`config.mk`:
```
export PLATFORM = asap7
export DESIGN_NAME = mbinit_repairval_module
export DESIGN_NICKNAME = d
export VERILOG_FILES = /design/src/rtl/mbinit_repairval_module_pkg.sv /design/src/rtl/sb_timeout_counter.sv /design/src/rtl/mbinit_repairval_module.sv
export SDC_FILE = /design/constraint.sdc
export NUM_CORES = 1
export LEC_CHECK = 0
export BUFFER_PORTS_ARGS = -buffer_cell BUFx4_ASAP7_75t_R
export CAP_MARGIN = 20
export CORE_ASPECT_RATIO = 0.5
export CORE_MARGIN = 1.2
export CORE_UTILIZATION = 46
export CORNER = WC
export CTS_CLUSTER_SIZE = 24
export DETAILED_ROUTE_END_ITERATION = 16
export MAX_ROUTING_LAYER = M5
export PLACE_DENSITY = 0.66
export SLEW_MARGIN = 20
export SYNTH_ARGS = -nofsm -noshare
export SYNTH_HDL_FRONTEND = slang
export SYNTH_HIERARCHICAL = 1
export SYNTH_MINIMUM_KEEP_SIZE = 0
export SYNTH_SLANG_ARGS = --single-unit
```
`constraint.sdc`:
```
# times in ps, capacitances in fF
create_clock -name CLK -period 1158 [get_ports CLK]
set_clock_uncertainty 20 [all_clocks]
set_input_delay 115.8 -clock CLK [delete_from_list [all_inputs] [get_ports CLK]]
set_output_delay 115.8 -clock CLK [all_outputs]
set_load 5 [all_outputs]
```
`src/rtl/mbinit_repairval_module_pkg.sv`:
```
// ---------------------------------------------------------------------------
// mbinit_repairval_module_pkg
// Shared definitions for the MBINIT.REPAIRVAL link-training stage:
//   - sideband message codes exchanged with the link partner
//   - bit positions inside the partner's repair-valid result
//   - FSM state encoding and the registered-output bundle
//   - stateOutputs(): per-state decode of the registered outputs
// No ports (package).
// ---------------------------------------------------------------------------
package mbinit_repairval_module_pkg;

  // Sideband message codes; zero means "nothing to send".
  localparam logic [3:0] MSG_NONE        = 4'd0;
  localparam logic [3:0] MSG_INIT_REQ    = 4'd1;
  localparam logic [3:0] MSG_INIT_RESP   = 4'd2;
  localparam logic [3:0] MSG_RESULT_REQ  = 4'd3;
  localparam logic [3:0] MSG_RESULT_RESP = 4'd4;
  localparam logic [3:0] MSG_DONE_REQ    = 4'd5;
  localparam logic [3:0] MSG_DONE_RESP   = 4'd6;

  // Result payload bit positions.
  localparam int RES_PRIMARY_BIT   = 0;
  localparam int RES_REDUNDANT_BIT = 1;

  typedef enum logic [3:0] {
    ST_IDLE             = 4'd0,
    ST_WAIT_BUSY_INIT   = 4'd1,
    ST_SEND_INIT        = 4'd2,
    ST_WAIT_RESP        = 4'd3,
    ST_SEND_PATTERN     = 4'd4,
    ST_WAIT_BUSY_RESULT = 4'd5,
    ST_SEND_RESULT      = 4'd6,
    ST_EVAL             = 4'd7,
    ST_WAIT_BUSY_DONE   = 4'd8,
    ST_SEND_DONE        = 4'd9,
    ST_COMPLETE         = 4'd10,
    ST_ERROR            = 4'd11
  } state_e;

  // Outputs that are a pure function of the state being entered.
  typedef struct packed {
    logic [3:0] txMsg;
    logic       txValid;
    logic       patternEn;
    logic       endLevel;
    logic       trainError;
  } out_t;

  // Outputs are decoded from the next state and registered, so they line up
  // with the state register rather than trailing it by a cycle.
  function automatic out_t stateOutputs(input state_e s);
    out_t o;
    o = '0;
    o.txMsg = MSG_NONE;
    case (s)
      ST_SEND_INIT: begin
        o.txValid = 1'b1;
        o.txMsg   = MSG_INIT_REQ;
      end
      ST_SEND_RESULT: begin
        o.txValid = 1'b1;
        o.txMsg   = MSG_RESULT_REQ;
      end
      ST_SEND_DONE: begin
        o.txValid = 1'b1;
        o.txMsg   = MSG_DONE_REQ;
      end
      ST_SEND_PATTERN: o.patternEn  = 1'b1;
      ST_COMPLETE:     o.endLevel   = 1'b1;
      ST_ERROR:        o.trainError = 1'b1;
      default: ;
    endcase
    return o;
  endfunction

endpackage

```
`src/rtl/sb_timeout_counter.sv`:
```
// ---------------------------------------------------------------------------
// sb_timeout_counter
// Cycle counter guarding a wait for a sideband response.
//   clk_i      in  clock
//   rst_i      in  synchronous active-high reset
//   clear_i    in  restart the count at zero (wins over enable_i)
//   enable_i   in  count this cycle
//   expired_o  out count has reached TIMEOUT_CYCLES-1 (combinational)
// ---------------------------------------------------------------------------
module sb_timeout_counter #(
  parameter int TIMEOUT_CYCLES = 800000
) (
  input  logic clk_i,
  input  logic rst_i,
  input  logic clear_i,
  input  logic enable_i,
  output logic expired_o
);

  localparam int CW = $clog2(TIMEOUT_CYCLES + 1);
  localparam logic [CW-1:0] LAST_COUNT = CW'(TIMEOUT_CYCLES - 1);

  logic [CW-1:0] count_q, count_d;

  // The count holds once expired so it can never wrap back to a safe value
  // if the owner is slow to leave its wait state.
  always_comb begin
    count_d = count_q;
    if (clear_i) begin
      count_d = '0;
    end else if (enable_i && !expired_o) begin
      count_d = count_q + 1'b1;
    end
  end

  always_ff @(posedge clk_i) begin
    if (rst_i) begin
      count_q <= '0;
    end else begin
      count_q <= count_d;
    end
  end

  assign expired_o = (count_q == LAST_COUNT);

endmodule

```
`src/rtl/mbinit_repairval_module.sv`:
```
// ---------------------------------------------------------------------------
// mbinit_repairval_module
// MBINIT.REPAIRVAL link-training stage. Runs the init / valid-train / result /
// done sideband handshakes, chooses primary or redundant valid lane from the
// partner's result, then either raises the stage-complete level for
// REVERSALMB or requests TRAINERROR.
//   CLK                         in   clock
//   rst                         in   synchronous active-high reset
//   i_MBINIT_REPAIRCLK_end      in   stage enable (low aborts to IDLE)
//   i_Rx_SbMessage[3:0]         in   received sideband message
//   i_msg_valid                 in   i_Rx_SbMessage valid
//   i_Busy_SideBand             in   sideband TX busy
//   i_falling_edge_busy         in   sideband TX finished a message (pulse)
//   i_VAL_Pattern_done          in   valid-pattern generator finished
//   i_REPAIRVAL_Result_SB[1:0]  in   [0]=primary pass, [1]=redundant pass
//   o_TX_SbMessage[3:0]         out  message to transmit
//   o_tx_data_valid_repairval   out  o_TX_SbMessage valid
//   o_VAL_Pattern_En            out  valid-pattern generator enable
//   o_val_lane_sel              out  0=primary, 1=redundant valid lane
//   o_MBINIT_REPAIRVAL_end      out  stage complete level
//   o_train_error_req_repairval out  TRAINERROR request level
// ---------------------------------------------------------------------------
module mbinit_repairval_module #(
  parameter int TIMEOUT_CYCLES = 800000
) (
  input  logic       CLK,
  input  logic       rst,
  input  logic       i_MBINIT_REPAIRCLK_end,
  input  logic [3:0] i_Rx_SbMessage,
  input  logic       i_msg_valid,
  input  logic       i_Busy_SideBand,
  input  logic       i_falling_edge_busy,
  input  logic       i_VAL_Pattern_done,
  input  logic [1:0] i_REPAIRVAL_Result_SB,
  output logic [3:0] o_TX_SbMessage,
  output logic       o_tx_data_valid_repairval,
  output logic       o_VAL_Pattern_En,
  output logic       o_val_lane_sel,
  output logic       o_MBINIT_REPAIRVAL_end,
  output logic       o_train_error_req_repairval
);

  import mbinit_repairval_module_pkg::*;

  state_e     state_q, state_d;
  logic [3:0] expResp_q, expResp_d;
  logic [1:0] result_q, result_d;
  logic       laneSel_q, laneSel_d;
  out_t       outs_q, outs_d;

  logic respMatch;
  logic toClear;
  logic toEnable;
  logic toExpired;

  // A response only counts while we are actually waiting for one.
  assign respMatch = (state_q == ST_WAIT_RESP) && i_msg_valid &&
                     (i_Rx_SbMessage == expResp_q);

  // The timeout restarts on every entry into WAIT_RESP, since the same wait
  // state is reused for all three handshakes.
  assign toClear  = (state_d == ST_WAIT_RESP) && (state_q != ST_WAIT_RESP);
  assign toEnable = (state_q == ST_WAIT_RESP);

  sb_timeout_counter #(
    .TIMEOUT_CYCLES(TIMEOUT_CYCLES)
  ) u_timeout (
    .clk_i    (CLK),
    .rst_i    (rst),
    .clear_i  (toClear),
    .enable_i (toEnable),
    .expired_o(toExpired)
  );

  // Next-state and next-output logic. Dropping the enable overrides every
  // other event; a matching response beats a same-cycle timeout.
  always_comb begin
    state_d   = state_q;
    expResp_d = expResp_q;
    result_d  = result_q;
    laneSel_d = laneSel_q;

    if (!i_MBINIT_REPAIRCLK_end) begin
      state_d = ST_IDLE;
    end else begin
      case (state_q)
        ST_IDLE: state_d = ST_WAIT_BUSY_INIT;

        ST_WAIT_BUSY_INIT: if (!i_Busy_SideBand) state_d = ST_SEND_INIT;

        ST_SEND_INIT: begin
          if (i_falling_edge_busy) begin
            state_d   = ST_WAIT_RESP;
            expResp_d = MSG_INIT_RESP;
          end
        end

        ST_WAIT_RESP: begin
          if (respMatch) begin
            case (expResp_q)
              MSG_INIT_RESP: state_d = ST_SEND_PATTERN;
              MSG_RESULT_RESP: begin
                state_d  = ST_EVAL;
                result_d = i_REPAIRVAL_Result_SB;
              end
              MSG_DONE_RESP: state_d = ST_COMPLETE;
              default:       state_d = ST_ERROR;
            endcase
          end else if (toExpired) begin
            state_d = ST_ERROR;
          end
        end

        ST_SEND_PATTERN: if (i_VAL_Pattern_done) state_d = ST_WAIT_BUSY_RESULT;

        ST_WAIT_BUSY_RESULT: if (!i_Busy_SideBand) state_d = ST_SEND_RESULT;

        ST_SEND_RESULT: begin
          if (i_falling_edge_busy) begin
            state_d   = ST_WAIT_RESP;
            expResp_d = MSG_RESULT_RESP;
          end
        end

        // Primary lane is preferred whenever it passed.
        ST_EVAL: begin
          if (result_q[RES_PRIMARY_BIT]) begin
            laneSel_d = 1'b0;
            state_d   = ST_WAIT_BUSY_DONE;
          end else if (result_q[RES_REDUNDANT_BIT]) begin
            laneSel_d = 1'b1;
            state_d   = ST_WAIT_BUSY_DONE;
          end else begin
            state_d = ST_ERROR;
          end
        end

        ST_WAIT_BUSY_DONE: if (!i_Busy_SideBand) state_d = ST_SEND_DONE;

        ST_SEND_DONE: begin
          if (i_falling_edge_busy) begin
            state_d   = ST_WAIT_RESP;
            expResp_d = MSG_DONE_RESP;
          end
        end

        ST_COMPLETE: state_d = ST_COMPLETE;
        ST_ERROR:    state_d = ST_ERROR;
        default:     state_d = ST_IDLE;
      endcase
    end

    // Returning to IDLE forgets the lane choice and the pending handshake.
    if (state_d == ST_IDLE) begin
      laneSel_d = 1'b0;
      expResp_d = MSG_NONE;
    end

    outs_d = stateOutputs(state_d);
  end

  // State and registered outputs.
  always_ff @(posedge CLK) begin
    if (rst) begin
      state_q   <= ST_IDLE;
      expResp_q <= MSG_NONE;
      result_q  <= '0;
      laneSel_q <= 1'b0;
      outs_q    <= '0;
    end else begin
      state_q   <= state_d;
      expResp_q <= expResp_d;
      result_q  <= result_d;
      laneSel_q <= laneSel_d;
      outs_q    <= outs_d;
    end
  end

  assign o_TX_SbMessage              = outs_q.txMsg;
  assign o_tx_data_valid_repairval   = outs_q.txValid;
  assign o_VAL_Pattern_En            = outs_q.patternEn;
  assign o_MBINIT_REPAIRVAL_end      = outs_q.endLevel;
  assign o_train_error_req_repairval = outs_q.trainError;
  assign o_val_lane_sel              = laneSel_q;

endmodule
```
==> results of run 1 <==
## area by class of cell
class,count,area (um^2),area share
sequential,35,10.2,0.331
clock buffer,8,1.12,0.0364
timing repair buffer,20,2.04,0.0661
tap,38,1.11,0.0359
inverter,24,1.06,0.0345
tie,1,0.0437,0.00142
multi-input combinational,149,15.3,0.495
## cells in the mapped netlist (all sizes together), types with 2 or more instances
cell type / number
OR3: 12
AO221: 2
XOR2: 7
DFFHQN: 35
OAI21: 10
AOI21: 2
OA21: 4
NAND2: 17
OR4: 9
NOR2: 10
AND5: 2
OR2: 7
NAND3: 2
AND3: 20
OR5: 4
INV: 24
AND2: 12
BUF: 16
AO21: 9
AND4: 10
OA211: 7
## per-layer routing
layer | vias to the layer above | part of all wire
M7 | - | 0
M6 | 0 | 0
M5 | 0 | 0.049
M4 | 24 | 0.065
M3 | 67 | 0.44
M2 | 983 | 0.44
M1 | 794 | -
## logic make-up after synthesis
group           after synthesis  synth area share
xor+xnor                      7            0.0400
simple gates                106             0.358
buf+inv                      40            0.0904
compound gates               36             0.146
other cells                   1           0.00156
flops                        35             0.364
## sequential cells by signal, indices dropped and copies added, names as in the netlist
name	count
o_TX_SbMessage	3
result_q	2
state_q	4
o_VAL_Pattern_En	1
expResp_q	2
o_val_lane_sel	1
o_MBINIT_REPAIRVAL_end	1
o_train_error_req_repairval	1
u_timeout/count_q	20
## how the worst max path moves through the flow
stage,startpoint,end,slack (ps),depth (start not counted)
after floorplan,state_q[1]$_SDFF_PP0_,u_timeout/count_q[15]$_SDFFE_PP0P_,592,9
after global placement,state_q[0]$_SDFF_PP0_,u_timeout/count_q[15]$_SDFFE_PP0P_,530,7
after detailed placement,state_q[0]$_SDFF_PP0_,u_timeout/count_q[15]$_SDFFE_PP0P_,522,7
after CTS,state_q[0]$_SDFF_PP0_,u_timeout/count_q[15]$_SDFFE_PP0P_,524,7
after global routing,state_q[0]$_SDFF_PP0_,u_timeout/count_q[15]$_SDFFE_PP0P_,504,7
final,state_q[0]$_SDFF_PP0_,u_timeout/count_q[15]$_SDFFE_PP0P_,523,7
## worst max-delay path, delay by kind of cell (launching register included)
family / cells / cell delay, ps
xor+xnor: 1 / 66
buf+inv: 1 / 65
simple gates: 5 / 339
flops: 1 / 124
## placed cells by master (no fill, tap or decap), types with 4 or more instances in the layout
| master | netlist | routed |
|---|---|---|
| DFFHQNx1 | 35 | 35 |
| BUFx4 | 0 | 25 |
| INVx1 | 23 | 23 |
| AND3x1 | 20 | 20 |
| NAND2x1 | 17 | 17 |
| OR3x1 | 12 | 12 |
| AND2x2 | 11 | 11 |
| AND4x1 | 10 | 10 |
| OAI21x1 | 10 | 10 |
| NOR2x1 | 9 | 9 |
| OR4x1 | 9 | 9 |
| AO21x1 | 8 | 8 |
| XOR2x2 | 7 | 7 |
| OA211x2 | 7 | 7 |
| OR2x2 | 7 | 7 |
| OA21x2 | 4 | 4 |
| OR5x1 | 4 | 4 |
## power groups by stage
| stage | Combinational [mW] | Clock, mW | Sequential, mW |
|---|---|---|---|
| final | 0.00375 | 0.0239 | 0.0285 |
| after global routing | 0.00395 | 0.0255 | 0.0284 |
| after CTS | 0.00375 | 0.0243 | 0.0285 |
| after detailed placement | 0.00374 | 0 | 0.0296 |
| after global placement | 0.00372 | 0 | 0.0296 |
| after floorplan | 0.00280 | 0 | 0.0295 |
## metrics by stage
step                      instances  cell area [um^2]
after floorplan                 225              28.1
after global placement          267              29.7
after detailed placement        267              29.7
after CTS                       275              30.9
after global routing            275              30.9
final                           275              30.9
==> qor.yml, run 1 <==
run_status:
  outcome: "finished clean"
cells_and_area:
  area_growth_syn_to_layout_pct: 9.97
  drive_above_1_share: 0.300
  finalNetCount: 249
  diodes: 0
  nFillCells: 310
  utilization: 0.549
drt:
  dr_wl_m3_um: 194
  routedWlPerCell_um: 1.62
  vias: 1868
  drc: 0
  viasPerCell: 6.79
  drt-m2-wl_um: 198
  drt-initial-drc-count: 46
  dr_wl_m4_um: 29
  ant_nets: 0
  wl_um: 445
  firstDrtPassIters: 4
floorplan:
  start_util: 0.499
  core_um2: 56.2
  die_w_um: 13.4
  die-height_um: 7.92
  ioPinCount: 22
  die_area_um2: 107
  rows: 19
power_and_ir_drop:
  seqPwrFrac: 0.507
  leakage_nw: 409
  p_sw_frac: 0.203
  power_density_nw_per_um2: 1820
  worst_ir_drop_vdd_mv: 0.864
  p_sw_mw: 0.0114
  pwr-share-clk: 0.426
  combinationalPowerShare: 0.067
  total_power_mw: 0.0561
  power.internal_mw: 0.0443
worst_setup_path:
  crit_fanout: 10
  path_cells: "NOR2x2, AND3x1, INVx1, OR5x1, OR4x1, XOR2x2, AND2x2"
  path_class: "reg -> reg"
  ff2ff_path_depth: 7
  crit_slowest_cell: "DFFHQNx1"
  reg2reg_from: "state_q[0]$_SDFF_PP0_"
  startpoint_type: "flop"
  cp.required_ps: 1200
  timing.rr.end: "u_timeout/count_q[15]$_SDFFE_PP0P_"
  cp.arrival_ps: 676
  critPathMaxStageDelay_ps: 124
  cp-end-kind: "flop"
  r2r_slack_ps: 523
global_route:
  use_m3: 0.0994
  grt_pass1_wl_um: 773
  m4_usage: 0.0227
  grt_pass1_vias: 1757
  use_m2: 0.131
  grt_util_all_layers: 0.0735
  grt_max_degree: 21
  grt_busiest_layer: "M2"
  grt.overflow.total: 0
clock_tree:
  clock_latency_ps: 81
  cts_resized: 0
  cts_hold_buf: 0
  clkTransAtPathRegs_ps: 32
  clock-root-buffer: "BUFx4"
  cts_tree: "built"
  clockBufferDepth: 2
  h-tree-depth: 2
  postCtsSetupBuffers: 0
  clock_sinks: 35
  cts_buffers: 5
flow_run:
  drv_cap: 0
synthesis:
  seq_area_frac_synth: 0.364
  syn_nets: 238
  ys_warn_count: 33
  yosysTopAreaCell: "DFFHQNx1"
  syn_inst: 225
  yosysUniqueCellTypes: 32
  ys_top_cells_by_area: "DFFHQNx1 (36%), AND3x1 (6.2%), NAND2x1 (5.3%), OAI21x1 (4.2%), XOR2x2 (4.0%)"
  synth_top_flop_cell: "DFFHQNx1"
  synth_area_um2: 28.1
  syn_area_per_cell_um2: 0.125
  synth.top_cell.area_share: 0.364
  async_flop_share: 0
  ys_ff_latch: 35
sta:
  whs_ps: 74.7
  finalSetupViolCount: 0
  worst_slack_ps: 523
  slew_violations: 0
  rsz0062_at_grt: "no"
  fmax_mhz: 1580
  relSlewSlack: 0.321
  finalCritPeriodShare: 0.548
  worst-slew-pin-transition_ps: 217
  hold_viol: 0
  fin_crit_ps: 635
  setup_tns_ps: 0
place:
  gp_congestion: 0.567
  pre_cts_ws_ps: 522
  dpl.hpwl_um: 341
  portBuffers: 20
hold_path:
  holdPathEnd: "result_q[1]$_SDFFE_PP0P_"
  hp-start: "i_REPAIRVAL_Result_SB[1]"
  hold_depth: 2
  min_path_type: "in -> reg"
Power figures use the tool's default switching activity.
==> inputs of run 2 (changes only) <==
PLACE_DENSITY = 0.69   (was 0.66)
clock period = 550 ps   (was 1158 ps; I/O delays follow)
==> qor.yml, run 2 (synthesis gave the netlist of run 1 again) <==
sta:
  fmax_mhz: 1870
  setup_tns_ps: 0
  rsz0062_at_grt: "no"
  worst-slew-pin-transition_ps: 84.3
  hold_viol: 0
  finalSetupViolCount: 0
  finalCritPeriodShare: 0.974
  fin_crit_ps: 536
  relSlewSlack: 0.736
  slew_violations: 0
power_and_ir_drop:
  pwr-share-clk: 0.425
  power.internal_mw: 0.0936
  leakage_nw: 446
  seqPwrFrac: 0.506
  power_density_nw_per_um2: 3620
  total_power_mw: 0.118
  p_sw_frac: 0.201
  combinationalPowerShare: 0.069
  worst_ir_drop_vdd_mv: 1.51
  p_sw_mw: 0.0236
drt:
  wl_um: 447
  routedWlPerCell_um: 1.51
  dr_wl_m3_um: 192
  viasPerCell: 6.65
  drt-m2-wl_um: 204
  firstDrtPassIters: 3
  drt-initial-drc-count: 52
  ant_nets: 0
  drc: 0
  vias: 1975
  dr_wl_m4_um: 28
cells_and_area:
  diodes: 0
  final_cell_mix: "DFFHQNx1 (35), BUFx4 (25), INVx1 (22), BUFx2 (21), AND3x1 (20)"
  multi_input_area_um2: 15.3
  finish.instance_area_um2: 32.5
  regMostFlops: "u_timeout/count_q"
  area_growth_syn_to_layout_pct: 15.8
  drive_above_1_share: 0.367
  nFillCells: 291
  largest_reg_flops: 20
  regArea_um2: 10.2
  mostFrequentLayoutCell: "DFFHQNx1"
  finalNetCount: 271
  utilization: 0.578
floorplan:
  die_area_um2: 107
  core_um2: 56.2
  die-height_um: 7.92
  die_w_um: 13.4
  rows: 19
  start_util: 0.499
  ioPinCount: 22
global_route:
  grt_pass1_vias: 1856
  grt.overflow.total: 0
  grt_max_degree: 20
  grt_util_all_layers: 0.0742
  grt_pass1_wl_um: 783
worst_setup_path:
  cp-end-kind: "flop"
  path_class: "reg -> reg"
  crit_slowest_cell: "DFFHQNx1"
  cp.arrival_ps: 592
  critPathMaxStageDelay_ps: 92
  ff2ff_path_depth: 7
  crit_fanout: 6
  startpoint_type: "flop"
  cp.required_ps: 607
  path_cells: "OR5x1, OR2x2, OR5x1, OR4x1, BUFx2, OR2x2, AO21x2"
hold_path:
  min_path_type: "in -> reg"
  hold_depth: 2
clock_tree:
  cts_hold_buf: 0
  postCtsSetupBuffers: 0
  h-tree-depth: 2
  clock_sinks: 35
  cts_tree: "built"
  clkTransAtPathRegs_ps: 32
  clock-root-buffer: "BUFx4"
  cts_resized: 0
  clock_latency_ps: 79
  clockBufferDepth: 2
  cts_buffers: 5
place:
  portBuffers: 20
  gp_congestion: 0.627
  dpl.hpwl_um: 355
  dpl-instance-area_um2: 31.4
flow_run:
  drv_cap: 0
run_status:
  outcome: "finished clean"
## run 2: cell types whose count changed in the layout (fill, tap and decap cells not counted)
cell    before  now
BUFx3        0    1
AND4x1      10    9
INVx2        1    2
AND4x2       0    1
INVx1       23   22
BUFx2        0   21
## run 2: path summary, 6_finish.rpt
kind	from	endpoint	slack (ps)
max	u_timeout/count_q[3]$_SDFFE_PP0P_	u_timeout/count_q[19]$_SDFFE_PP0P_	14
min	i_REPAIRVAL_Result_SB[0]	result_q[0]$_SDFFE_PP0P_	15
max reg2reg	u_timeout/count_q[3]$_SDFFE_PP0P_	u_timeout/count_q[19]$_SDFFE_PP0P_	14
min reg2reg	u_timeout/count_q[4]$_SDFFE_PP0P_	u_timeout/count_q[4]$_SDFFE_PP0P_	79
## run 2: routing by layer
metal | vias up | part of all wire | track usage
M1 | 838 | - | -
M2 | 1027 | 0.46 | 0.137
M3 | 89 | 0.43 | 0.100
M4 | 21 | 0.063 | 0.0179
M5 | 0 | 0.049 | 0.0240
M6 | 0 | 0 | -
M7 | - | 0 | -
## run 2: power groups by stage
stage / sequential (mW) / combinational (mW) / clock [mW]
floorplan: 0.0619 / 0.00558 / 0
global placement: 0.0619 / 0.00804 / 0
detailed placement: 0.0619 / 0.00808 / 0
CTS: 0.0596 / 0.00809 / 0.0507
global route: 0.0595 / 0.00859 / 0.0531
finish: 0.0596 / 0.00807 / 0.0500
## run 2: cell type report
type	instances	area share
Tie cell	1	0.00135
Timing Repair Buffer	42	0.113
Tap cell	38	0.0341
Inverter	24	0.0332
Clock buffer	8	0.0345
Sequential cell	35	0.314
Multi-Input combinational cell	149	0.470
## run 2: worst max-delay path: cells and delay by family, from the launching register on
kind / cells / cell delay [ps]
compound gates: 1 / 37
simple gates: 5 / 334
flops: 1 / 92
buf+inv: 1 / 49
## run 2: stage by stage
step | setup WS (ps) | std cells | hold WS, ps
after global placement | 27.0 | 289 | 75.9
after global routing | 2.18 | 297 | 10.2
after detailed placement | 21.5 | 289 | 79.3
final | 14.4 | 297 | 15.2
after CTS | 16.4 | 297 | 13.7
after floorplan | 0.110 | 225 | 64.3
==> inputs of run 3 (changes only) <==
SYNTH_HIERARCHICAL = default   (was 1)
SYNTH_MINIMUM_KEEP_SIZE = default   (was 0)
==> qor.yml, run 3 <==
synthesis:
  ys_warn_count: 1
  yosysTopAreaCell: "DFFHQNx1"
  synth_top_flop_cell: "DFFHQNx1"
  yosysMostFrequentCell: "DFFHQNx1"
  synth.top_cell.area_share: 0.363
  seq_area_frac_synth: 0.363
  async_flop_share: 0
  ys_ff_latch: 35
  syn_nets: 235
  syn_inst: 222
  syn_area_per_cell_um2: 0.127
  netlist_top_cells_count: "DFFHQNx1 (35), AND3x1 (22), INVx1 (21), NAND2x1 (21), AND2x2 (15)"
  yosysUniqueCellTypes: 37
  ys_top_cells_by_area: "DFFHQNx1 (36%), AND3x1 (6.8%), NAND2x1 (6.5%), AND2x2 (4.7%), OR3x1 (4.4%)"
  synth_area_um2: 28.1
worst_setup_path:
  path_cells: "OR3x1, OR3x1, OR5x2, OR3x1, XOR2x2, AND2x2"
  crit_top_cell: "OR3x1"
  startpoint_type: "flop"
  path_class: "reg -> reg"
  cp.required_ps: 590
  crit_fanout: 8
  cp.arrival_ps: 551
  crit_slowest_cell: "OR5x2"
  critPathMaxStageDelay_ps: 108
  cp-end-kind: "flop"
clock_tree:
  clockBufferDepth: 2
  clkTransAtPathRegs_ps: 31
  cts_tree: "built"
  clock-root-buffer: "BUFx4"
  cts_resized: 0
  postCtsSetupBuffers: 0
  cts_buffers: 5
  cts_hold_buf: 1
  clock_sinks: 35
  h-tree-depth: 2
  clock_latency_ps: 78
global_route:
  grt.overflow.total: 0
  grt_pass1_wl_um: 812
  grt_pass1_vias: 1834
  grt_max_degree: 20
  grt_util_all_layers: 0.0762
place:
  dpl-instance-area_um2: 30.7
  portBuffers: 20
  dpl.hpwl_um: 374
  gp_congestion: 0.544
floorplan:
  rows: 19
  die_area_um2: 107
  ioPinCount: 22
  die-height_um: 7.93
  core_um2: 56.2
  die_w_um: 13.5
  start_util: 0.500
cells_and_area:
  final_cell_mix: "DFFHQNx1 (35), BUFx4 (25), AND3x1 (22), INVx1 (21), NAND2x1 (21)"
  area_growth_syn_to_layout_pct: 12.3
  finish.instance_area_um2: 31.6
  diodes: 0
  drive_above_1_share: 0.355
  largest_reg_flops: 20
  regMostFlops: "u_timeout.count_q"
  finalNetCount: 258
  mostFrequentLayoutCell: "DFFHQNx1"
sta:
  slew_violations: 0
  worst-slew-pin-transition_ps: 107
  relSlewSlack: 0.665
  setup_tns_ps: 0
  fin_crit_ps: 511
  fmax_mhz: 1960
  finalCritPeriodShare: 0.929
  finalSetupViolCount: 0
  hold_viol: 0
  rsz0062_at_grt: "no"
drt:
  drt-initial-drc-count: 68
  ant_nets: 0
  viasPerCell: 6.99
  drc: 0
  wl_um: 480
  firstDrtPassIters: 4
  vias: 1978
  routedWlPerCell_um: 1.70
power_and_ir_drop:
  p_sw_frac: 0.212
  power_density_nw_per_um2: 3410
  power.internal_mw: 0.0845
  p_sw_mw: 0.0228
  leakage_nw: 428
  worst_ir_drop_vdd_mv: 1.62
  pwr-share-clk: 0.372
  combinationalPowerShare: 0.074
  total_power_mw: 0.108
  seqPwrFrac: 0.554
flow_run:
  drv_cap: 0
run_status:
  outcome: "finished clean"
hold_path:
  min_path_type: "in -> reg"
-- run 3: cell count changes after synthesis, sizes merged, moves of 3 or more --
cell   change
XOR2       -3
AO21       -6
AO32       +4
AND4       -6
XNOR2      +5
AND2       +4
NOR2       -4
NAND2      +4
-- run 3: final timing paths --
kind,startpoint,to,slack (ps),depth (start not counted)
max,u_timeout.count_q[5]$_SDFFE_PP0P_,u_timeout.count_q[16]$_SDFFE_PP0P_,39,6
min,rst,u_timeout.count_q[10]$_SDFFE_PP0P_,7,3
max reg2reg,u_timeout.count_q[5]$_SDFFE_PP0P_,u_timeout.count_q[16]$_SDFFE_PP0P_,39,6
min reg2reg,u_timeout.count_q[13]$_SDFFE_PP0P_,u_timeout.count_q[13]$_SDFFE_PP0P_,77,2
-- run 3: per-stage QoR --
stage,hold slack [ps],cells,setup slack [ps],utilization
floorplan,54.4,222,20.0,-
global placement,74.3,275,48.2,0.545
finish,6.86,283,39.1,0.561
global route,7.85,283,29.2,0.561
CTS,5.95,283,39.8,0.561
detailed placement,75.5,275,40.4,0.545
-- run 3: critical path, delay by kind of cell (launching register included) --
family,cells,cell delay [ps]
DFF,1,98
xor gates and xnor gates,1,53
and+or+nand+nor,5,320
-- run 3: cell families after synthesis --
logic type | count (synthesis) | synth area share
AOI/OAI and AO/OA | 34 | 0.148
xor gates and xnor gates | 9 | 0.0524
buffers and inverters | 38 | 0.0845
DFF | 35 | 0.363
other | 1 | 0.00156
and+or+nand+nor | 105 | 0.350
-- run 3: cell type report --
class | count | area, um^2
fillers | 316 | 24.7
multi-input cells | 148 | 15.5
flip-flops and latches | 35 | 10.2
repair buffers | 32 | 2.92
well taps | 38 | 1.11
inverters | 22 | 0.977
clock buffers | 7 | 0.831
tie cells | 1 | 0.0437
-- run 3: layer usage --
layer  global-route usage  wire length [um]  vias to the layer above
M7                      -                 0                        -
M6                      -                 0                        0
M5                 0.0165                12                        0
M4                 0.0224                31                       21
M3                  0.109               219                       87
M2                  0.136               216                     1063
M1                      -                 -                      807
-- run 3: power by group through the flow --
stage,logic [mW],clock network [mW],registers [mW]
5_1_grt,0.00840,0.0430,0.0596
6_report,0.00801,0.0400,0.0597
2_1_floorplan,0.00562,0,0.0618
3_5_place_dp,0.00787,0,0.0620
4_1_cts,0.00798,0.0408,0.0596
3_3_place_gp,0.00779,0,0.0620
